$ cat config.mk
export PLATFORM = asap7
export DESIGN_NAME = bus_device_endpoint
export DESIGN_NICKNAME = d
export VERILOG_FILES = /design/src/rtl/bus_device_endpoint.sv
export SDC_FILE = /design/constraint.sdc
export NUM_CORES = 1
export LEC_CHECK = 0
export ABC_CLOCK_PERIOD_IN_PS = 1830
export BUFFER_PORTS_ARGS = -buffer_cell BUFx4_ASAP7_75t_R
export CAP_MARGIN = 20
export CORE_ASPECT_RATIO = 0.8
export CORE_MARGIN = 1
export CORE_UTILIZATION = 37
export CORNER = WC
export CTS_BUF_LIST = BUFx16f_ASAP7_75t_R
export DETAILED_ROUTE_END_ITERATION = 10
export PLACE_DENSITY_LB_ADDON = 0.2
export SETUP_SLACK_MARGIN = 30.0
export SLEW_MARGIN = 30
export SYNTH_ARGS = -nofsm -noshare
export SYNTH_HDL_FRONTEND = slang
export SYNTH_SLANG_ARGS = --single-unit
export TNS_END_PERCENT = 50
$ cat constraint.sdc
# times in ps, capacitances in fF
create_clock -name clk -period 1830 [get_ports clk]
set_input_delay 91.5 -clock clk [delete_from_list [all_inputs] [get_ports clk]]
set_output_delay 91.5 -clock clk [all_outputs]
set_load 0.5 [all_outputs]
$ cat src/rtl/bus_device_endpoint.sv
// Device-side endpoint for one parallel-bus interface: packs outgoing words into paced push
// pulses, drains received words into a registered valid/ready output, keeps saturating stats.
module bus_device_endpoint #(
  parameter int              BITS  = 65,
  parameter int              ID    = 0,
  parameter int              ID_W  = 8,
  parameter logic [ID_W-1:0] BCST  = {ID_W{1'b1}},
  parameter int              GAP   = 2,
  parameter int              CNT_W = 16
) (
  input  logic                 clk,
  input  logic                 reset,
  input  logic                 in_valid,
  output logic                 in_ready,
  input  logic [ID_W-1:0]      in_dest,
  input  logic [BITS-ID_W-1:0] in_data,
  output logic                 push,
  output logic [BITS-1:0]      D_push,
  input  logic                 pndng,
  output logic                 pop,
  input  logic [BITS-1:0]      D_pop,
  output logic                 out_valid,
  input  logic                 out_ready,
  output logic [ID_W-1:0]      out_src_dest,
  output logic [BITS-ID_W-1:0] out_data,
  output logic                 out_bcast,
  output logic                 err_self,
  output logic [CNT_W-1:0]     tx_cnt,
  output logic [CNT_W-1:0]     rx_cnt,
  output logic [CNT_W-1:0]     drop_cnt
);

  localparam int               DW       = BITS - ID_W;
  localparam int               GW       = (GAP > 1) ? $clog2(GAP) : 1;
  localparam logic [ID_W-1:0]  OWN_ID   = ID_W'(ID);
  localparam logic [GW-1:0]    GAP_LOAD = GW'(GAP - 1);
  localparam logic [CNT_W-1:0] CNT_MAX  = '1;

  logic [GW-1:0]    gap_cnt_reg;
  logic             run_reg;
  logic             tx_fire;
  logic             tx_self;
  logic             tx_push;
  logic [2:0]       cnt_evt;
  logic [CNT_W-1:0] cnt_reg [0:2];

  assign in_ready = !reset && (gap_cnt_reg == '0);
  assign tx_fire  = in_valid && in_ready;
  // A word addressed to ourselves is dropped, unless our id doubles as the broadcast id.
  assign tx_self  = (in_dest == OWN_ID) && (OWN_ID != BCST);
  assign tx_push  = tx_fire && !tx_self;

  // run_reg keeps pop low in the cycle reset is released.
  assign pop = run_reg && !reset && pndng && (!out_valid || out_ready);

  always_ff @(posedge clk or posedge reset) begin
    if (reset) begin
      run_reg <= 1'b0;
    end else begin
      run_reg <= 1'b1;
    end
  end

  always_ff @(posedge clk or posedge reset) begin
    if (reset) begin
      gap_cnt_reg <= '0;
      push        <= 1'b0;
      D_push      <= '0;
      err_self    <= 1'b0;
    end else begin
      push     <= tx_push;
      err_self <= tx_fire && tx_self;
      if (tx_push) begin
        D_push      <= {in_dest, in_data};
        gap_cnt_reg <= GAP_LOAD;
      end else if (gap_cnt_reg != '0) begin
        gap_cnt_reg <= gap_cnt_reg - 1'b1;
      end
    end
  end

  always_ff @(posedge clk or posedge reset) begin
    if (reset) begin
      out_valid    <= 1'b0;
      out_src_dest <= '0;
      out_data     <= '0;
      out_bcast    <= 1'b0;
    end else if (pop) begin
      out_valid    <= 1'b1;
      out_src_dest <= D_pop[BITS-1 -: ID_W];
      out_data     <= D_pop[DW-1:0];
      out_bcast    <= (D_pop[BITS-1 -: ID_W] == BCST);
    end else if (out_ready) begin
      out_valid    <= 1'b0;
    end
  end

  assign cnt_evt = {tx_fire && tx_self, pop, tx_push};

  always_ff @(posedge clk or posedge reset) begin
    if (reset) begin
      for (int i = 0; i < 3; i++) begin
        cnt_reg[i] <= '0;
      end
    end else begin
      for (int i = 0; i < 3; i++) begin
        if (cnt_evt[i] && (cnt_reg[i] != CNT_MAX)) begin
          cnt_reg[i] <= cnt_reg[i] + 1'b1;
        end
      end
    end
  end

  assign tx_cnt   = cnt_reg[0];
  assign rx_cnt   = cnt_reg[1];
  assign drop_cnt = cnt_reg[2];

endmodule

==> impl_results.md, run 1 <==
* Synthesized area at roughly 120 sq um
* Vias in the first global route at 8439
* Clk Latency, worst-skew pair at ~85 ps
* TritonCTS clock tree: done
* Boundary Pins at 319
* Kind of critical path: register to output pin
* Syn. warnings at 1
* Starting Density at a little under two fifths
* Die area at a little over 400 sq um
* Switching fraction of total power at between 20% and 30%
* Flop pwr share at roughly 39%
* Post-route cell area at between 150 and 200 sq um
* DRC viols at 0
* Final core occ at 53.4%
* Root buf cell: BUFx16f
* Detailed Route WL at 3.02 mm
* Largest family of logic cells by synthesized area: compound AO/OA/AOI/OAI gates
* Detailed Place HPWL at 2.29 mm
* Sum Neg Setup Slack at 0 ps
* Max reg flops at between 60 and 70
* Top Registers: D_push (65), out_data (57)
* Clk sinks at ~180
* Area used by multi-input combinational logic at between 40 and 50 sq um
* Antenna diode count at 0
* Worst flop-to-flop path startpoint: out_valid$_DFFE_PP0P_
* CTS Buffer Depth at 2
* Max-cap violations at 0
* Post-synthesis adder-cell area fraction at 0%
* RSZ-0062 raised after global routing: false
* Pwr dens at between 1500 and 2000 nW/um^2
* Pre-CTS setup slack at approximately 1200 ps
* Ys flop type: DFFASRHQNx1
* Fmax at around 1800 MHz
* Compound-Gate Fraction of Synth Area at 17.1%
* Die height at approximately 18 microns
* Leakage at around 1900 nW
* Asr flop ratio synth at 100%
* Die Width at around 22 microns
* H-tree levels at 4
* Post-CTS Setup Inserts at 0
* Largest reg by FF count: D_push
* Simple-Gate Fraction of Synth Area at between 10% and 20%
* Tot GR Track Use at under 10%
* FF-to-FF End: out_data[53]$_DFFE_PP0P_
* Syn avg cell area at approximately 0.15 sq um
* Largest net degree at the start of global routing at 74
* Max incr delay on CP at slightly above 90 ps
* Final Skew at approximately 8 ps
* Reg2Reg Setup Slack at around 1300 ps
* First-pass GRT wire length at between 4 and 5 mm
* Crit start category: register
* Register area at about 69 sq um
* Clock network fraction of design power at approximately 33%
* Routed length per instance at approximately 2.1 microns
* Period minus WS final at approximately 560 ps
* NetSw at roughly 0.074 mW
* Slew margin rel. at about two fifths
* Routability cong. at between 0.5 and 0.6
* Arr. time, crit path at between 400 and 500 ps
* CP max-delay cell: DFFASRHQNx1
* CP required at approximately 1700 ps
* Slew Viols, Final at 0
* Ratio of cells with drive above 1 in the final layout at between 40% and 50%
* Total core area at around 320 sq um
* HP Class: primary input to async pin
* Syn Inst Count at 821
* Xor/xnor share of the synthesized area at under 10%
* Flops & latches, synth at 183
* Gr ovfl total at 0
* Crit. End Element: output pin
* Port Buffers at roughly 320
* Vias/cell at 6.25
* Critical path origin: out_valid$_DFFE_PP0P_
* Final Hold Vio Count at 0
* R2R depth at 6
* Part of the cycle the worst path needs at a little under a third
* Least-Margin Pin Slew at between 150 and 200 ps
* # fillers at 1706
* Cts repair resizes at 0
* Synth cell types at 24
* Seq/Total Area, Yosys at 56.8%
* Clock-pin slew on the worst setup and hold paths at 19 ps
* Outcome: completed
* Total CTS buffers at 17
* Row count at 59
* Nets at between 1000 and 1500
* DRT Pass-1 Iters at 4
* Final WS setup at roughly 1300 ps
* # setup viols final at 0
* Max FO, Critical Path at 30
* Initial DRC count at ~170
* Internal at between 0.2 and 0.25 mW
* CP Cell Sequence: NOR2x1, OR4x1, BUFx5, INVx3, BUFx4
* Hold_buf cts at 0
* DP Area at roughly 170 sq um
* VDD IR max at approximately 0.67 mV
* Routed Antenna Nets at 0
* Area Growth Syn to Fin at 41.1%
* Vias at ~9000
* Gate power share at 28.6%
synthesized netlist by cell type, types with 5 or more instances:
master	count	area share, %
AO21x1	68	4.9
OAI21x1	10	0.96
XNOR2x1	5	0.72
DFFASRHQNx1	183	57
OA21x2	133	11
OR3x1	22	1.6
OR4x1	28	2.3
INVx1	193	6.9
OR2x2	70	5.0
OR5x1	6	0.57
BUFx2	37	2.2
AND2x2	8	0.57
AND3x1	5	0.36
NOR2x1	8	0.57
XNOR2x2	30	3.9
metal layers:
layer	track usage, %	wire (microns)
M4	5.01	361
M3	15.6	1300
M7	0	0
M6	0	0
M5	3.99	207
M2	20.5	1150
metrics by stage:
step / total power [mW] / hold WS, ps / instances
2_1_floorplan: 0.150 / 82.4 / 1004
4_1_cts: 0.280 / 32.5 / 1446
5_1_grt: 0.287 / 33.7 / 1447
3_5_place_dp: 0.189 / 87.3 / 1414
3_3_place_gp: 0.188 / 86.4 / 1407
6_report: 0.277 / 36.6 / 1447
critical path, delay by kind of cell (launching register included):
kind,cells,cell delay [ps]
buffers and inverters,3,192
flip-flops,1,91
AND/OR/NAND/NOR,2,85
cell usage in the layout, fill, tap and decap left out, types with 10 or more instances in the layout:
cell type	instances
AO21x1	68
OR2x2	70
TIEHIx1	184
OR4x1	28
DFFASRHQNx1	183
XNOR2x2	30
OR3x1	22
BUFx16f	22
OA21x2	133
OAI21x1	10
INVx1	192
BUFx4	318
kinds of logic (layout without fill, tap and decap cells):
logic type,Yosys count,count (layout)
simple gates,156,156
buf+inv,233,558
flops,183,183
compound gates,213,213
xor+xnor,35,35
other cells,1,184
final cells by class:
class,count,share of cell area (%)
tap,118,2.00
timing repair buffer,333,20.4
tie,184,4.67
clock buffer,17,3.17
multi-input combinational,404,23.9
sequential,183,40.3
inverter,193,4.94
clock inverter,15,0.644
worst max path at each step:
stage                                   endpoint  slack [ps]
after floorplan            tx_cnt[9]$_DFFE_PP0P_         419
after global placement    tx_cnt[14]$_DFFE_PP0P_        1107
after detailed placement  tx_cnt[14]$_DFFE_PP0P_        1212
after CTS                                    pop        1208
after global routing                         pop        1247
final                                        pop        1269
power by group through the flow:
stage                     clock, mW  sequential [mW]  combinational [mW]
after global placement            0            0.109              0.0787
after CTS                    0.0922            0.108              0.0801
final                        0.0902            0.107              0.0792
after floorplan                   0            0.109              0.0409
after global routing         0.0949            0.108              0.0836
after detailed placement          0            0.109              0.0798
(Power assumes the default switching activity.)
==> run 2, diff against run 1 <==
--- a/config.mk
+++ b/config.mk
@@ -5,7 +5,7 @@
 export SDC_FILE = /design/constraint.sdc
 export NUM_CORES = 1
 export LEC_CHECK = 0
-export ABC_CLOCK_PERIOD_IN_PS = 1830
+export ABC_CLOCK_PERIOD_IN_PS = 453
 export BUFFER_PORTS_ARGS = -buffer_cell BUFx4_ASAP7_75t_R
 export CAP_MARGIN = 20
 export CORE_ASPECT_RATIO = 0.8
==> constraint.sdc (replaced) <==
# times in ps, capacitances in fF
create_clock -name clk -period 453 [get_ports clk]
set_input_delay 22.65 -clock clk [delete_from_list [all_inputs] [get_ports clk]]
set_output_delay 22.65 -clock clk [all_outputs]
set_load 0.5 [all_outputs]
==> run 2 against run 1 <==
Register-to-register slack got worse by 1300 ps. Critical path depth rose by 1. Cell count rose by 7.5%. Routed wire length rose by 2.1%. Via count rose by 5.4%. Non-clock buffer count rose by 109. Combinational power rose to 4.3 times the previous value. Critical endpoint is now rx_cnt[13]$_DFFE_PP0P_. Design area rose by 5.4%. Highest routed layer is now M6.
==> impl_results.md, run 2 (synthesis results as in run 1) <==
* Arr. time, crit path at 477 ps (was 469 ps)
* H-tree levels at 4 (unchanged)
* Antenna diode count at 0 (unchanged)
* Top Registers: D_push (65), out_data (57) (unchanged)
* Reg2Reg Setup Slack at 27 ps (was 1283 ps)
* Routed Antenna Nets at 0 (unchanged)
* M2 Wirelength at 1.15 mm (unchanged)
* Period minus WS final at around 430 ps
* Max reg flops at 65 (unchanged)
* Internal at 0.830 mW (was 0.201 mW)
* Port Buffers at 318 (unchanged)
* Die Width at 22.3 microns (unchanged)
* Max FO, Critical Path at 5 (was 30)
* VDD IR max at 3.17 mV (was 0.669 mV)
* Final Skew at 8.20 ps (was 7.90 ps)
* Hold_sp: D_pop[38]
* Detailed Route WL at 3.09 mm (was 3.02 mm)
* Final Hold Vio Count at 0 (unchanged)
* Final core occ at 56.2% (was 53.4%)
* # setup viols final at 0 (unchanged)
* Clk sinks at 183 (unchanged)
* Register area at 69.4 sq um (unchanged)
* R2R depth at 6 (unchanged)
* CP Cell Sequence: NOR2x1, OR4x1, BUFx3, OR4x1, OR4x1, XNOR2x2 (was NOR2x1, OR4x1, BUFx5, INVx3, BUFx4)
* First-pass GRT wire length at 4.81 mm (was 4.72 mm)
* M4 wire length at 361 microns (unchanged)
* Row count at 59 (unchanged)
* DRC viols at 0 (unchanged)
* Hold Path Depth at 3
* Vias/cell at 6.13 (was 6.25)
* Vias in the first global route at 9033 (was 8439)
* Sum Neg Setup Slack at 0 ps (unchanged)
* Area used by multi-input combinational logic at 41.3 sq um (was 41.2 sq um)
* CP Buf/Inv Count at 1 (was 3)
* Ratio of cells with drive above 1 in the final layout at 50.1% (was 45.7%)
* Slew Viols, Final at 0 (unchanged)
* Gate power share at 29.8% (was 28.6%)
* Die area at 407 sq um (unchanged)
* Gr ovfl total at 0 (unchanged)
* Worst hold endpoint: out_data[38]$_DFFE_PP0P_
* Die height at 18.2 microns (unchanged)
* CP required at 504 ps (was 1739 ps)
* Worst flop-to-flop path startpoint: out_valid$_DFFE_PP0P_ (unchanged)
* Boundary Pins at 319 (unchanged)
* DRT Pass-1 Iters at 4 (unchanged)
* Switching fraction of total power at 27.2% (was 26.6%)
* Most common cell after layout, fill and taps aside: BUFx4 (unchanged)
* # fillers at 1699 (was 1706)
* FF-to-FF End: rx_cnt[13]$_DFFE_PP0P_ (was out_data[53]$_DFFE_PP0P_)
* Total CTS buffers at 17 (unchanged)
* Crit start category: register (unchanged)
* Placed cell count at 1441 (was 1414)
* Critical path's top delay family: simple AND/OR/NAND/NOR gates (was buffers and inverters)
* Starting Density at 37.8% (unchanged)
* Pwr dens at 6290 nW/um^2 (was 1610 nW/um^2)
* Commonest non-fill, non-tap cells in the layout: BUFx4 (319), INVx1 (192), TIEHIx1 (184) (was BUFx4 (318), INVx1 (192), TIEHIx1 (184))
* Outcome: completed (unchanged)
* Slew margin rel. at 32.3% (was 39.5%)
* Fmax at 2350 MHz
* Vias at 9534 (was 9044)
* Kind of critical path: register to register (was register to output pin)
* NetSw at 0.310 mW (was 0.0737 mW)
* Least-Margin Pin Slew at 217 ps (was 194 ps)
* Flop pwr share at 37.3% (was 38.8%)
* TritonCTS clock tree: done (unchanged)
* CP dominant cell by count: OR4x1
* CTS Buffer Depth at 2 (unchanged)
* HP Class: primary input to register (was primary input to async pin)
* RSZ-0062 raised after global routing: true (was false)
* Root buf cell: BUFx16f (unchanged)
* Clk Latency, worst-skew pair at 85 ps (about the same)
* Largest reg by FF count: D_push (unchanged)
* Max-cap violations at 0 (unchanged)
* Crit. End Element: register (was output pin)
* Total core area at 323 sq um (unchanged)
* Fin cells at 1556 (was 1447)
* Leakage at 2030 nW (was 1880 nW)
* Clock network fraction of design power at 32.9% (was 32.6%)
* Clock-pin slew on the worst setup and hold paths at 21 ps (was 19 ps)
* Wire length on M3 at 1.37 mm (was 1.30 mm)
* Tot GR Track Use at 9.17% (was 9.03%)
* Part of the cycle the worst path needs at between 90% and 100%
* Detailed Place HPWL at 2.31 mm (was 2.29 mm)
* Area Growth Syn to Fin at 48.6% (was 41.1%)
* Routability cong. at 0.572 (was 0.559)
* Max incr delay on CP at 90 ps (was 91 ps)
* Routed length per instance at 1.99 microns (was 2.09 microns)
* Initial DRC count at 159 (was 166)
* Largest net degree at the start of global routing at 66 (was 74)
* CP max-delay cell: DFFASRHQNx1 (unchanged)
* Nets at 1560 (was 1451)
[run 2: layout make-up]
cell class              instances  area share, %
repair buffers                442           23.9
inverters                     193           4.88
clock inverters                15          0.940
flip-flops and latches        183           38.2
well taps                     118           1.90
multi-input cells             404           22.7
clock buffers                  17           3.01
tie cells                     184           4.44
[run 2: per-stage QoR]
step | power, mW | hold WS, ps | setup slack (ps) | area, sq um
5_1_grt | 1.18 | 2.08 | 14.2 | 181
4_1_cts | 1.15 | 2.23 | 21.5 | 180
3_5_place_dp | 0.762 | 74.9 | 4.68 | 168
3_3_place_gp | 0.758 | 74.0 | 5.46 | 166
6_report | 1.14 | 5.47 | 27.2 | 181
2_1_floorplan | 0.597 | 37.5 | 13.0 | 130
[run 2: layer usage]
layer,part of all wire [%],global-route usage (%)
M7,0,0
M6,0.032,0.0602
M5,6.5,3.85
M4,12,4.64
M3,44,16.7
M2,37,20.4
[run 2: worst max path at each step]
stage                            startpoint                        to  slack [ps]  cells past startpoint
finish                out_valid$_DFFE_PP0P_    rx_cnt[13]$_DFFE_PP0P_          27                      6
global route          out_valid$_DFFE_PP0P_    rx_cnt[13]$_DFFE_PP0P_          14                      6
CTS                   out_valid$_DFFE_PP0P_    rx_cnt[13]$_DFFE_PP0P_          22                      6
detailed placement    out_valid$_DFFE_PP0P_     out_bcast$_DFFE_PP0P_           5                      7
global placement      out_valid$_DFFE_PP0P_     out_bcast$_DFFE_PP0P_           5                      7
floorplan           drop_cnt[1]$_DFFE_PP0P_  drop_cnt[10]$_DFFE_PP0P_          13                      6
[run 2: tightest hold or removal path, stage by stage]
cell	delay, ps
BUFx4	34
OR2x2	34
OA21x2	24
[run 2: what timing repair did]
action,CTS,global route
pin swaps,4,9
gates resized for setup,6,6
hold endpoints to repair,87,0
setup buffers,1,14
endpoints found under the setup margin,74,67
hold buffers,68,0
[run 2: power by group through the flow]
stage               Sequential, mW  Clock (mW)  Combinational, mW
floorplan                    0.434           0              0.163
global route                 0.429       0.391              0.359
CTS                          0.427       0.380              0.341
global placement             0.432           0              0.326
detailed placement           0.432           0              0.330
finish                       0.426       0.375              0.340
